File: src/rtl/mux2to1_arbiter.sv
// ============================================================================
// Module   : mux2to1_arbiter
// Brief    : Two-port round-robin arbiter with a bounded hold time. It drives
//            the 2:1 mux select and registers the selected data bit.
// Revision : 1.0 - initial release
// ============================================================================
`default_nettype none

module mux2to1_arbiter #(
  parameter int DATA_W   = 1,
  parameter int MAX_HOLD = 4,
  parameter int CNT_W    = 8
) (
  input  logic              clk,
  input  logic              rst_n,
  input  logic              req0,
  input  logic              req1,
  input  logic [DATA_W-1:0] d0,
  input  logic [DATA_W-1:0] d1,
  output logic              grant0,
  output logic              grant1,
  output logic              select,
  output logic [DATA_W-1:0] dout,
  output logic              dout_valid
);

  localparam logic [1:0] c_st_idle = 2'd0;
  localparam logic [1:0] c_st_g0   = 2'd1;
  localparam logic [1:0] c_st_g1   = 2'd2;

  localparam logic [CNT_W-1:0] c_hold_last = CNT_W'(MAX_HOLD - 1);
  localparam logic [CNT_W-1:0] c_cnt_one   = CNT_W'(1);

  logic [1:0]        r_state;
  logic [CNT_W-1:0]  r_hold_cnt;
  logic              r_prio;
  logic              r_grant0;
  logic              r_grant1;
  logic              r_select;
  logic [DATA_W-1:0] r_dout;
  logic              r_dout_valid;

  logic [1:0]        w_next_state;
  logic [CNT_W-1:0]  w_next_cnt;
  logic              w_next_prio;
  logic              w_next_sel;
  logic              w_next_busy;
  logic              w_entering;
  logic [CNT_W-1:0]  w_cnt_inc;

  // The counter keeps counting while the owner is alone, so a late contender
  // meets a saturated count and wins on the very next edge.
  assign w_cnt_inc = (r_hold_cnt == c_hold_last) ? r_hold_cnt : r_hold_cnt + c_cnt_one;

  always_comb begin
    w_next_state = r_state;
    case (r_state)
      c_st_idle: begin
        if (req0 && req1) begin
          w_next_state = r_prio ? c_st_g1 : c_st_g0;
        end else if (req0) begin
          w_next_state = c_st_g0;
        end else if (req1) begin
          w_next_state = c_st_g1;
        end
      end
      c_st_g0: begin
        if (!req0) begin
          w_next_state = req1 ? c_st_g1 : c_st_idle;
        end else if (req1 && (r_hold_cnt == c_hold_last)) begin
          w_next_state = c_st_g1;
        end
      end
      c_st_g1: begin
        if (!req1) begin
          w_next_state = req0 ? c_st_g0 : c_st_idle;
        end else if (req0 && (r_hold_cnt == c_hold_last)) begin
          w_next_state = c_st_g0;
        end
      end
      default: w_next_state = c_st_idle;
    endcase
  end

  assign w_next_busy = (w_next_state != c_st_idle);
  assign w_entering  = w_next_busy && (w_next_state != r_state);

  always_comb begin
    w_next_cnt  = r_hold_cnt;
    w_next_prio = r_prio;
    if (w_entering) begin
      w_next_cnt  = '0;
      // Favour whichever port did not just win.
      w_next_prio = (w_next_state == c_st_g0);
    end else if (w_next_busy) begin
      w_next_cnt  = w_cnt_inc;
    end
  end

  always_comb begin
    w_next_sel = r_select;
    if (w_next_state == c_st_g0) begin
      w_next_sel = 1'b0;
    end else if (w_next_state == c_st_g1) begin
      w_next_sel = 1'b1;
    end
  end

  always_ff @(posedge clk or negedge rst_n) begin
    if (!rst_n) begin
      r_state      <= c_st_idle;
      r_hold_cnt   <= '0;
      r_prio       <= 1'b0;
      r_grant0     <= 1'b0;
      r_grant1     <= 1'b0;
      r_select     <= 1'b0;
      r_dout       <= '0;
      r_dout_valid <= 1'b0;
    end else begin
      r_state      <= w_next_state;
      r_hold_cnt   <= w_next_cnt;
      r_prio       <= w_next_prio;
      r_grant0     <= (w_next_state == c_st_g0);
      r_grant1     <= (w_next_state == c_st_g1);
      r_select     <= w_next_sel;
      r_dout_valid <= w_next_busy;
      if (w_next_busy) begin
        r_dout <= w_next_sel ? d1 : d0;
      end
    end
  end

  assign grant0     = r_grant0;
  assign grant1     = r_grant1;
  assign select     = r_select;
  assign dout       = r_dout;
  assign dout_valid = r_dout_valid;

endmodule

`default_nettype wire

File: config.mk
export PLATFORM = asap7
export DESIGN_NAME = mux2to1_arbiter
export DESIGN_NICKNAME = d
export VERILOG_FILES = /design/src/rtl/mux2to1_arbiter.sv
export SDC_FILE = /design/constraint.sdc
export NUM_CORES = 1
export LEC_CHECK = 0
export BUFFER_PORTS_ARGS = -buffer_cell BUFx2_ASAP7_75t_R
export CORE_MARGIN = 1
export CORE_UTILIZATION = 61
export CORNER = TC
export DETAILED_ROUTE_END_ITERATION = 10
export GPL_TIMING_DRIVEN = 0
export PLACE_DENSITY = 0.92
export SLEW_MARGIN = 20
export SYNTH_ARGS = -nofsm -noshare
export SYNTH_HDL_FRONTEND = slang
export SYNTH_SLANG_ARGS = --single-unit
File: constraint.sdc
# times in ps, capacitances in fF
create_clock -name clk -period 690 [get_ports clk]
set_input_delay 69 -clock clk [delete_from_list [all_inputs] [get_ports clk]]
set_output_delay 69 -clock clk [all_outputs]
set_load 1 [all_outputs]
======== After elaboration in Yosys (flattened, before gate mapping) ========
Index checks and enable logic that the tools add are counted.
word-level totals
  register bits ........................... 16
  input port bits ......................... 6
  output and inout port bits .............. 5
  logic and storage cells ................. 41
operators by class
  add/sub/neg operators ................... 1
  equality and inequality tests ........... 7
  muxes and demuxes ....................... 17
  reductions and logical operators ........ 8
operators with widths
  kind                                                              count
  8-bit two-way mux                                                 3
  2-bit two-way mux                                                 9
  8-bit by 1-bit adder with 8-bit output (second input constant)    1
  8-bit by 2-bit == test with 1-bit output (second input constant)  1
  2-bit case mux with 3 select lines                                1
  2-bit by 1-bit == test with 1-bit output (second input constant)  2
  2-bit == test (second input constant)                             2
  1-bit logical AND                                                 4
  1-bit two-way mux                                                 4
  2-bit nonzero test                                                2
  2-bit logical NOT                                                 1
  2-bit inequality test                                             1
  2-bit inequality test (second input constant)                     1
  2-bit AND reduction                                               1

======== Logic depth before layout (Yosys ltp) ========
Gate-level depths: netlist (run 1).
  depth in word-level cells ............... 9
  depth in mapped cells ................... 6
  depth with buffers taken out ............ 5

======== Worst setup path after synthesis (run 1) ========
No wires, ideal clock.
  path kind ............................... register to register
  start point ............................. reg r_hold_cnt[0]
  end point ............................... reg r_hold_cnt[7]
  setup time .............................. 18.9 ps
  arrival ................................. 226.8 ps
  data required time ...................... 671.1 ps
  path slack .............................. 444.3 ps
  cell stages (with the launch flop) ...... 5
  buffers on the path ..................... 0
  clock period less this slack ............ 245.7 ps
  cell sequence ........................... DFFASRHQNx1 > OR5x1 > OR4x2 > XOR2x2 > AND2x2
between the ends
  longest elaborated chain between the ends .. 9
  elaborated cells between the ends (all ways) .. 18
  those cells by class .................... add/sub (1); eq/ne (3); mux (8); reduce/logical (6)
RTL lines
  item                                                                                 RTL line    text
  from (decl)                                                                          35          logic [CNT_W-1:0] r_hold_cnt;
  from (signal assigned)                                                               121         r_hold_cnt <= w_next_cnt;
  8-bit by 2-bit == test with 1-bit output                                             53, 70, 77
  1-bit logical AND (on tied branches)                                                 77, 70
  2-bit two-way mux (on tied branches)                                                 77, 70
  2-bit two-way mux (on tied branches)                                                 75, 68
  2-bit case mux with 3 select lines                                                   57          case (r_state)
  2-bit inequality test / 2-bit nonzero test (equally long branches)                   86, 85
  1-bit logical AND                                                                    86          assign w_entering = w_next_busy && (w_next_state != r_state);
  2-bit inequality test (no source line) / 2-bit nonzero test (equally long branches)  n/a
  2-bit AND reduction (no source line)                                                 n/a
Parallel ways exist; a longest one is shown, timed or not. The select of a mux whose other input is x is not followed.
A chain may end at the register's enable or synchronous reset.

======== Worst setup path in the final report (run 1) ========
Ends and elaborated chain as after synthesis.

==> run summary, run 1 <==
========================================================================================
Post-synthesis cell area                                                      12.54 um^2
Drt drc                                                                                0
CP Max Fanout                                                                          5
Total cell area at the placement stage                                        14.70 um^2
X dimension of the die                                                          6.533 um
Clock Skew                                                                      2.954 ps
Final TNS setup                                                                     0 ps
Final critical-path required period                                             257.8 ps
Asr flop ratio synth                                                               1.000
Average cell area after synthesis                                            0.1548 um^2
Per-cell routed wire length                                                     1.417 um
Number of filler cells placed in the layout                                           81
Hold/Removal Path Class                                                         in2async
Final hold slack                                                                25.27 ps
Library cells used by synthesis                                                       32
CP max stage delay                                                                 82 ps
Final layout net count                                                               114
Die area                                                                      42.68 um^2
Number of sinks handled by clock tree synthesis                                       14
Maximum number of pins on one net before global-route repair                          15
Multi-input gate area                                                         6.211 um^2
Static leakage                                                                  9.510 nW
Ant diodes                                                                             0
Clock-pin slew of the registers on the worst-case setup and hold paths             26 ps
Max clock buf depth                                                                    2
Peak supply drop                                                                2.036 mV
Sequential fraction of design power                                                0.380
Via count of the routed design                                                       851
Final count of negative-setup-slack endpoints                                          0
Post-synthesis cell type with the largest combined area                      DFFASRHQNx1
Most instantiated flip-flop cell in the synthesis netlist                    DFFASRHQNx1
Count of routing violations after the opening detailed-route iteration                12
Count leader, synth                                                          DFFASRHQNx1
Number of setup buffers added after CTS                                                0
Total Routing Usage GR                                                           0.05984
Top cell type's share of synthesized area                                         0.4233
Slew Viols, Final                                                                      0
Max cap viols                                                                          0
Status                                                                      finished, final reports clean
Sequential share of the synthesized area                                          0.4233
Count of hold buffers inserted by post-cts repair                                      0
Required time of the critical path                                                718 ps
Port Buf Inserts                                                                       9
Power dissipated by switching net loads                                       0.02901 mW
Startpoint kind of the worst setup timing path                                  register
Layout overhead on the synthesized area                                           20.35%
Tightest Pin Transition                                                         73.28 ps
Slowest cell on the critical path                                            DFFASRHQNx1
Die Span Y                                                                      6.533 um
Clock insertion delay at the later pin of the skew report                          42 ps
Overflow left after global routing                                                     0
Unrepaired setup endpoints after global routing                                    false
Areal power density over the cells                                          5236 mW/mm^2
Post-synthesis instance total                                                         81
Final routed wirelength across all metal layers                                   197 um
Data arrival at the endpoint of the critical path                                 286 ps
Total CTS buffers                                                                      3
Share of final-layout standard cells stronger than drive strength 1               0.3738
Setup ws final                                                                  432.2 ps
Global-route wire length before repair                                            322 um
Highest Clock Rate                                                              3878 MHz
Worst-case headroom to the max-slew limit                                         0.7710
Footprint of the flip-flops and latches                                       5.307 um^2
Synthesis-stage register bit count                                                    14
Share of total power consumed by net switching                                    0.3672
Leading post-synthesis cells by instance count                              DFFASRHQNx1 (14), INVx1 (9), AND2x2 (8)
I/O Pins                                                                              11
Standard-cell row count                                                               16
Core Box Area                                                                 19.36 um^2
Vias in the first global route                                                       752
Worst path cell trace                                                       OR5x1 -> OR4x2 -> XOR2x2 -> AND2x2
Post-DP HPWL                                                                    147.6 um
Weighted congestion reported at the end of routability-driven placement           0.4825
TritonCTS clock tree                                                                done
Effective utilization at floorplan                                                0.6476
Combinational cell fraction of total power                                         0.406
Buffer type at the clock tree root                                                 BUFx2
Top area cells in the synthesized netlist                                   DFFASRHQNx1 (42%), AND2x2 (5.6%), AND3x1 (4.2%)
Warnings, synthesis                                                                    1
Internal power                                                                0.04999 mW
Portion of the clock cycle consumed by the worst path in the final layout         0.3737
First-pass DRT Iterations                                                              2
Pre-CTS setup slack                                                             438.0 ps
Path type of the worst setup path                                                reg2reg
CTS H-tree depth                                                                       1
CTS-repair resized insts                                                               0
Final design area excluding fillers                                           15.09 um^2
Final ANT Viol Nets                                                                    0
DR vias/cell                                                                       6.122
Hold Fails Final Rpt                                                                   0
Kind of end point of the critical path                                          register
Clock power frac                                                                   0.214
========================================================================================
-- state kept, by name, indices dropped and copies added, names as in the netlist --
register	cells
dout	1
dout_valid	1
r_hold_cnt	8
r_prio	1
r_state	2
select	1
-- routing by layer --
metal | vias up | share of wire | wire length [um] | global-route usage
M7 | - | 0 | 0 | 0
M6 | 0 | 0 | 0 | 0
M5 | 0 | 0.020 | 4 | 0.01230
M4 | 9 | 0.081 | 16 | 0.02000
M3 | 45 | 0.52 | 102 | 0.1292
M2 | 476 | 0.37 | 73 | 0.1283
M1 | 321 | - | - | -
-- final cells by class --
cell class / instances / area share
Buffer: 3 / 0.02705
Multi-Input combinational cell: 51 / 0.4116
Inverter: 12 / 0.03768
Tap cell: 32 / 0.06184
Timing Repair Buffer: 9 / 0.04348
Clock buffer: 4 / 0.02609
Sequential cell: 14 / 0.3517
Tie cell: 14 / 0.04058
-- final timing paths --
| check | start | to | slack (ps) | depth (start not counted) |
|---|---|---|---|---|
| worst max-delay path | r_hold_cnt[0]$_DFFE_PN0P_ | r_hold_cnt[7]$_DFFE_PN0P_ | 432 | 4 |
| worst min-delay path | rst_n | r_hold_cnt[1]$_DFFE_PN0P_ | 25 | 1 |
| worst max register to register | r_hold_cnt[0]$_DFFE_PN0P_ | r_hold_cnt[7]$_DFFE_PN0P_ | 432 | 4 |
| worst min register to register | r_prio$_DFFE_PN0P_ | r_prio$_DFFE_PN0P_ | 64 | 1 |
| max in group asynchronous | rst_n | r_hold_cnt[7]$_DFFE_PN0P_ | 645 | 1 |
| min in group clk | d1 | dout$_DFFE_PN0P_ | 47 | 3 |
-- critical path, delay by kind of cell, from the launching register on --
| family | cells | cell delay, ps |
|---|---|---|
| AND/OR/NAND/NOR | 3 | 126 |
| flip-flops | 1 | 82 |
| XOR/XNOR | 1 | 35 |
-- metrics by stage --
step,power (mW),std cells,util
6_report,0.07901,139,0.7794
5_1_grt,0.08161,139,0.7794
4_1_cts,0.07926,139,0.7794
3_5_place_dp,0.06257,135,0.7590
3_3_place_gp,0.06185,135,0.7590
2_1_floorplan,0.05596,94,-
-- layout by cell type (no fill, tap or decap), drive strengths merged, types with 2 or more instances in the layout --
cell type   n
DFFASRHQN  14
XOR2        2
BUF        16
NOR2        2
AND3        6
AND2        8
NAND2       5
TIEHI      14
AO31        2
AO211       2
OR5         2
OR4         2
AND4        3
OR3         3
AND5        2
OAI21       2
INV        12
-- cell families (layout without fill, tap and decap cells) --
| logic type | count (synthesis) | count (layout) | synth area share |
|---|---|---|---|
| and+or+nand+nor | 36 | 36 | 0.2953 |
| AOI/OAI and AO/OA | 13 | 13 | 0.1744 |
| buffers and inverters | 15 | 28 | 0.07791 |
| DFF | 14 | 14 | 0.4233 |
| other | 1 | 14 | 0.003488 |
| xor gates and xnor gates | 2 | 2 | 0.02558 |
-- power groups by stage --
stage,clock network [mW],logic [mW],registers [mW]
floorplan,0,0.0261,0.0299
global placement,0,0.0315,0.0303
detailed placement,0,0.0320,0.0305
CTS,0.0170,0.0322,0.0300
global route,0.0178,0.0336,0.0302
finish,0.0169,0.0321,0.0300
Power figures use the tool's default switching activity.
==> run 2: changes to the inputs <==
--- a/config.mk
+++ b/config.mk
@@ -7,11 +7,11 @@
 export LEC_CHECK = 0
 export BUFFER_PORTS_ARGS = -buffer_cell BUFx2_ASAP7_75t_R
 export CORE_MARGIN = 1
-export CORE_UTILIZATION = 61
+export CORE_UTILIZATION = 56
 export CORNER = TC
 export DETAILED_ROUTE_END_ITERATION = 10
 export GPL_TIMING_DRIVEN = 0
-export PLACE_DENSITY = 0.92
+export PLACE_DENSITY = 0.86
 export SLEW_MARGIN = 20
 export SYNTH_ARGS = -nofsm -noshare
 export SYNTH_HDL_FRONTEND = slang
==> constraint.sdc (replaced) <==
# times in ps, capacitances in fF
create_clock -name clk -period 260 [get_ports clk]
set_input_delay 26 -clock clk [delete_from_list [all_inputs] [get_ports clk]]
set_output_delay 26 -clock clk [all_outputs]
set_load 1 [all_outputs]
==> run summary, run 2 (same netlist as run 1, synthesis figures left out) <==
========================================================================================
Status                                                                      finished, final reports clean
Core Box Area                                                                 21.56 um^2   +11%
Post-Place Cells                                                                     137   +1.5%
CTS-repair resized insts                                                               0   unchanged
Effective utilization at floorplan                                                0.5815   -0.06613
Worst reg-to-reg setup slack                                                        4 ps   -429 ps
Total power after layout                                                       0.2121 mW   +170%
Overflow left after global routing                                                     0   unchanged
CTS H-tree depth                                                                       1   unchanged
Wire length on M4                                                                  15 um   -6.3%
Tightest Pin Transition                                                         71.05 ps   -2.232 ps
Clock Skew                                                                      2.932 ps   -0.02190 ps
Port Buf Inserts                                                                       9   unchanged
Max clock buf depth                                                                    2   unchanged
CP Max Fanout                                                                          5   unchanged
DR vias/cell                                                                       5.745   -6.2%
Drt drc                                                                                0   unchanged
Slew Viols, Final                                                                      0   unchanged
Data arrival at the endpoint of the critical path                                 282 ps   -4 ps
Peak supply drop                                                                6.301 mV   +210%
Portion of the clock cycle consumed by the worst path in the final layout         0.9864   +0.6127
Commonest cells after routing, fill and taps aside                          BUFx2 (14), DFFASRHQNx1 (14), TIEHIx1 (14)
Sum of routed wire segments on M2                                                  74 um   +1.4%
First-pass DRT Iterations                                                              2   unchanged
Final layout net count                                                               118   +3.5%
X dimension of the die                                                          6.731 um   +3.0%
Worst-case headroom to the max-slew limit                                         0.7780   +0.006975
Areal power density over the cells                                          13,710 mW/mm^2   +160%
Per-cell routed wire length                                                     1.290 um   -9.0%
Hold/Removal Path Class                                                           in2reg
Startpoint kind of the worst setup timing path                                  register
Hold Fails Final Rpt                                                                   0   unchanged
Layout overhead on the synthesized area                                           23.37%
Length of routed M3 wiring                                                         91 um   -11%
Ant diodes                                                                             0   unchanged
Static leakage                                                                  9.973 nW   +4.9%
Final critical-path required period                                             256.5 ps   -1.371 ps
Count of routing violations after the opening detailed-route iteration                25   +13
TritonCTS clock tree                                                                done
Maximum number of pins on one net before global-route repair                          15   unchanged
Via count of the routed design                                                       833   -2.1%
Kind of end point of the critical path                                          register
Path type of the worst setup path                                                reg2reg
Post-DP HPWL                                                                      141 um   -4.5%
Global-route wire length before repair                                            321 um   -0.31%
Setup ws final                                                                  3.531 ps   -428.6 ps
Buffer type at the clock tree root                                                 BUFx2
Highest Clock Rate                                                              3899 MHz   +0.53%
Last element of the critical path                                           r_hold_cnt[7]$_DFFE_PN0P_
Weighted congestion reported at the end of routability-driven placement           0.4777   -0.99%
R2R Path End                                                                r_hold_cnt[7]$_DFFE_PN0P_
Registers with the most flip-flops                                          r_hold_cnt: 8 flops, r_state: 2 flops
Final standard cell count with taps included and fillers excluded                    145   +4.3%
Number of sinks handled by clock tree synthesis                                       14   unchanged
Die area                                                                      45.31 um^2   +6.2%
Worst reg-to-reg path cell count                                                       4   unchanged
Final routed wirelength across all metal layers                                   187 um   -5.1%
Standard-cell row count                                                               17   +1
Vias in the first global route                                                       781   +3.9%
Origin of the worst setup path                                              r_hold_cnt[0]$_DFFE_PN0P_
Total Routing Usage GR                                                           0.05569   -0.004155
Clock-pin slew of the registers on the worst-case setup and hold paths             25 ps   about the same
Final count of negative-setup-slack endpoints                                          0   unchanged
Number of filler cells placed in the layout                                          114   +41%
Share of final-layout standard cells stronger than drive strength 1               0.3964   +0.02256
Total CTS buffers                                                                      3   unchanged
Die Span Y                                                                      6.731 um   +3.0%
Required time of the critical path                                                286 ps   -433 ps
I/O Pins                                                                              11   unchanged
Pre-CTS setup slack                                                             8.297 ps   -429.7 ps
Final ANT Viol Nets                                                                    0   unchanged
Clock insertion delay at the later pin of the skew report                          42 ps   about the same
Origin of the critical flop-to-flop path                                    r_hold_cnt[0]$_DFFE_PN0P_
Number of flip-flops under the largest register name                                   8   unchanged
Reg with most FFs                                                             r_hold_cnt
Max cap viols                                                                          0   unchanged
========================================================================================
## run 2: where the power goes
group / total (mW) / switching (mW) / internal, mW
logic: 0.0885 / 0.0449 / 0.0436
registers: 0.0790 / 0.0117 / 0.0672
clock network: 0.0447 / 0.0200 / 0.0247
## run 2: layout make-up
class / instances / area, um^2 / area share
tie: 14 / 0.6124 / 0.03959
clock buffer: 4 / 0.3937 / 0.02545
multi-input combinational: 51 / 6.211 / 0.4015
inverter: 12 / 0.5686 / 0.03676
timing repair buffer: 13 / 0.9769 / 0.06315
buffer: 3 / 0.4082 / 0.02639
sequential: 14 / 5.307 / 0.3431
tap: 34 / 0.9914 / 0.06409
## run 2: worst min-delay path by stage
stage / from / end / slack, ps / cells after the start
6_report: d1 / dout$_DFFE_PN0P_ / 4 / 3
5_1_grt: d1 / dout$_DFFE_PN0P_ / 4 / 3
4_1_cts: d1 / dout$_DFFE_PN0P_ / 3 / 3
3_5_place_dp: rst_n / r_hold_cnt[3]$_DFFE_PN0P_ / 34 / 1
3_3_place_gp: rst_n / r_hold_cnt[3]$_DFFE_PN0P_ / 33 / 1
2_1_floorplan: rst_n / dout$_DFFE_PN0P_ / 5 / 0
## run 2: metal layers
layer / vias up / GRT usage / part of all wire
M1: 329 / - / -
M2: 462 / 0.1282 / 0.40
M3: 35 / 0.1092 / 0.49
M4: 7 / 0.02041 / 0.080
M5: 0 / 0.01493 / 0.027
M6: 0 / 0 / 0
M7: - / 0 / 0
## run 2: what timing repair did
item | in CTS | in global routing
setup endpoints to repair | 0 | 1
hold buffers | 2 | 0
endpoints found under the hold margin | 14 | 0
setup buffers | 0 | 2
## run 2: worst max-delay path, stage by stage (launching register included)
cell and delay [ps]:
DFFASRHQNx1 80, OR5x1 57, OR4x2 48, XOR2x2 35, AND2x2 19
## run 2: through the flow
step                hold WS (ps)  setup TNS [ps]  utilization  cell area [um^2]
floorplan                  4.837               0            -             13.11
global placement           33.20               0       0.6842             14.76
detailed placement         33.89               0       0.6842             14.76
CTS                        3.428               0       0.7093             15.29
global route               3.583         -0.8284       0.7174             15.47
finish                     4.054               0       0.7174             15.47
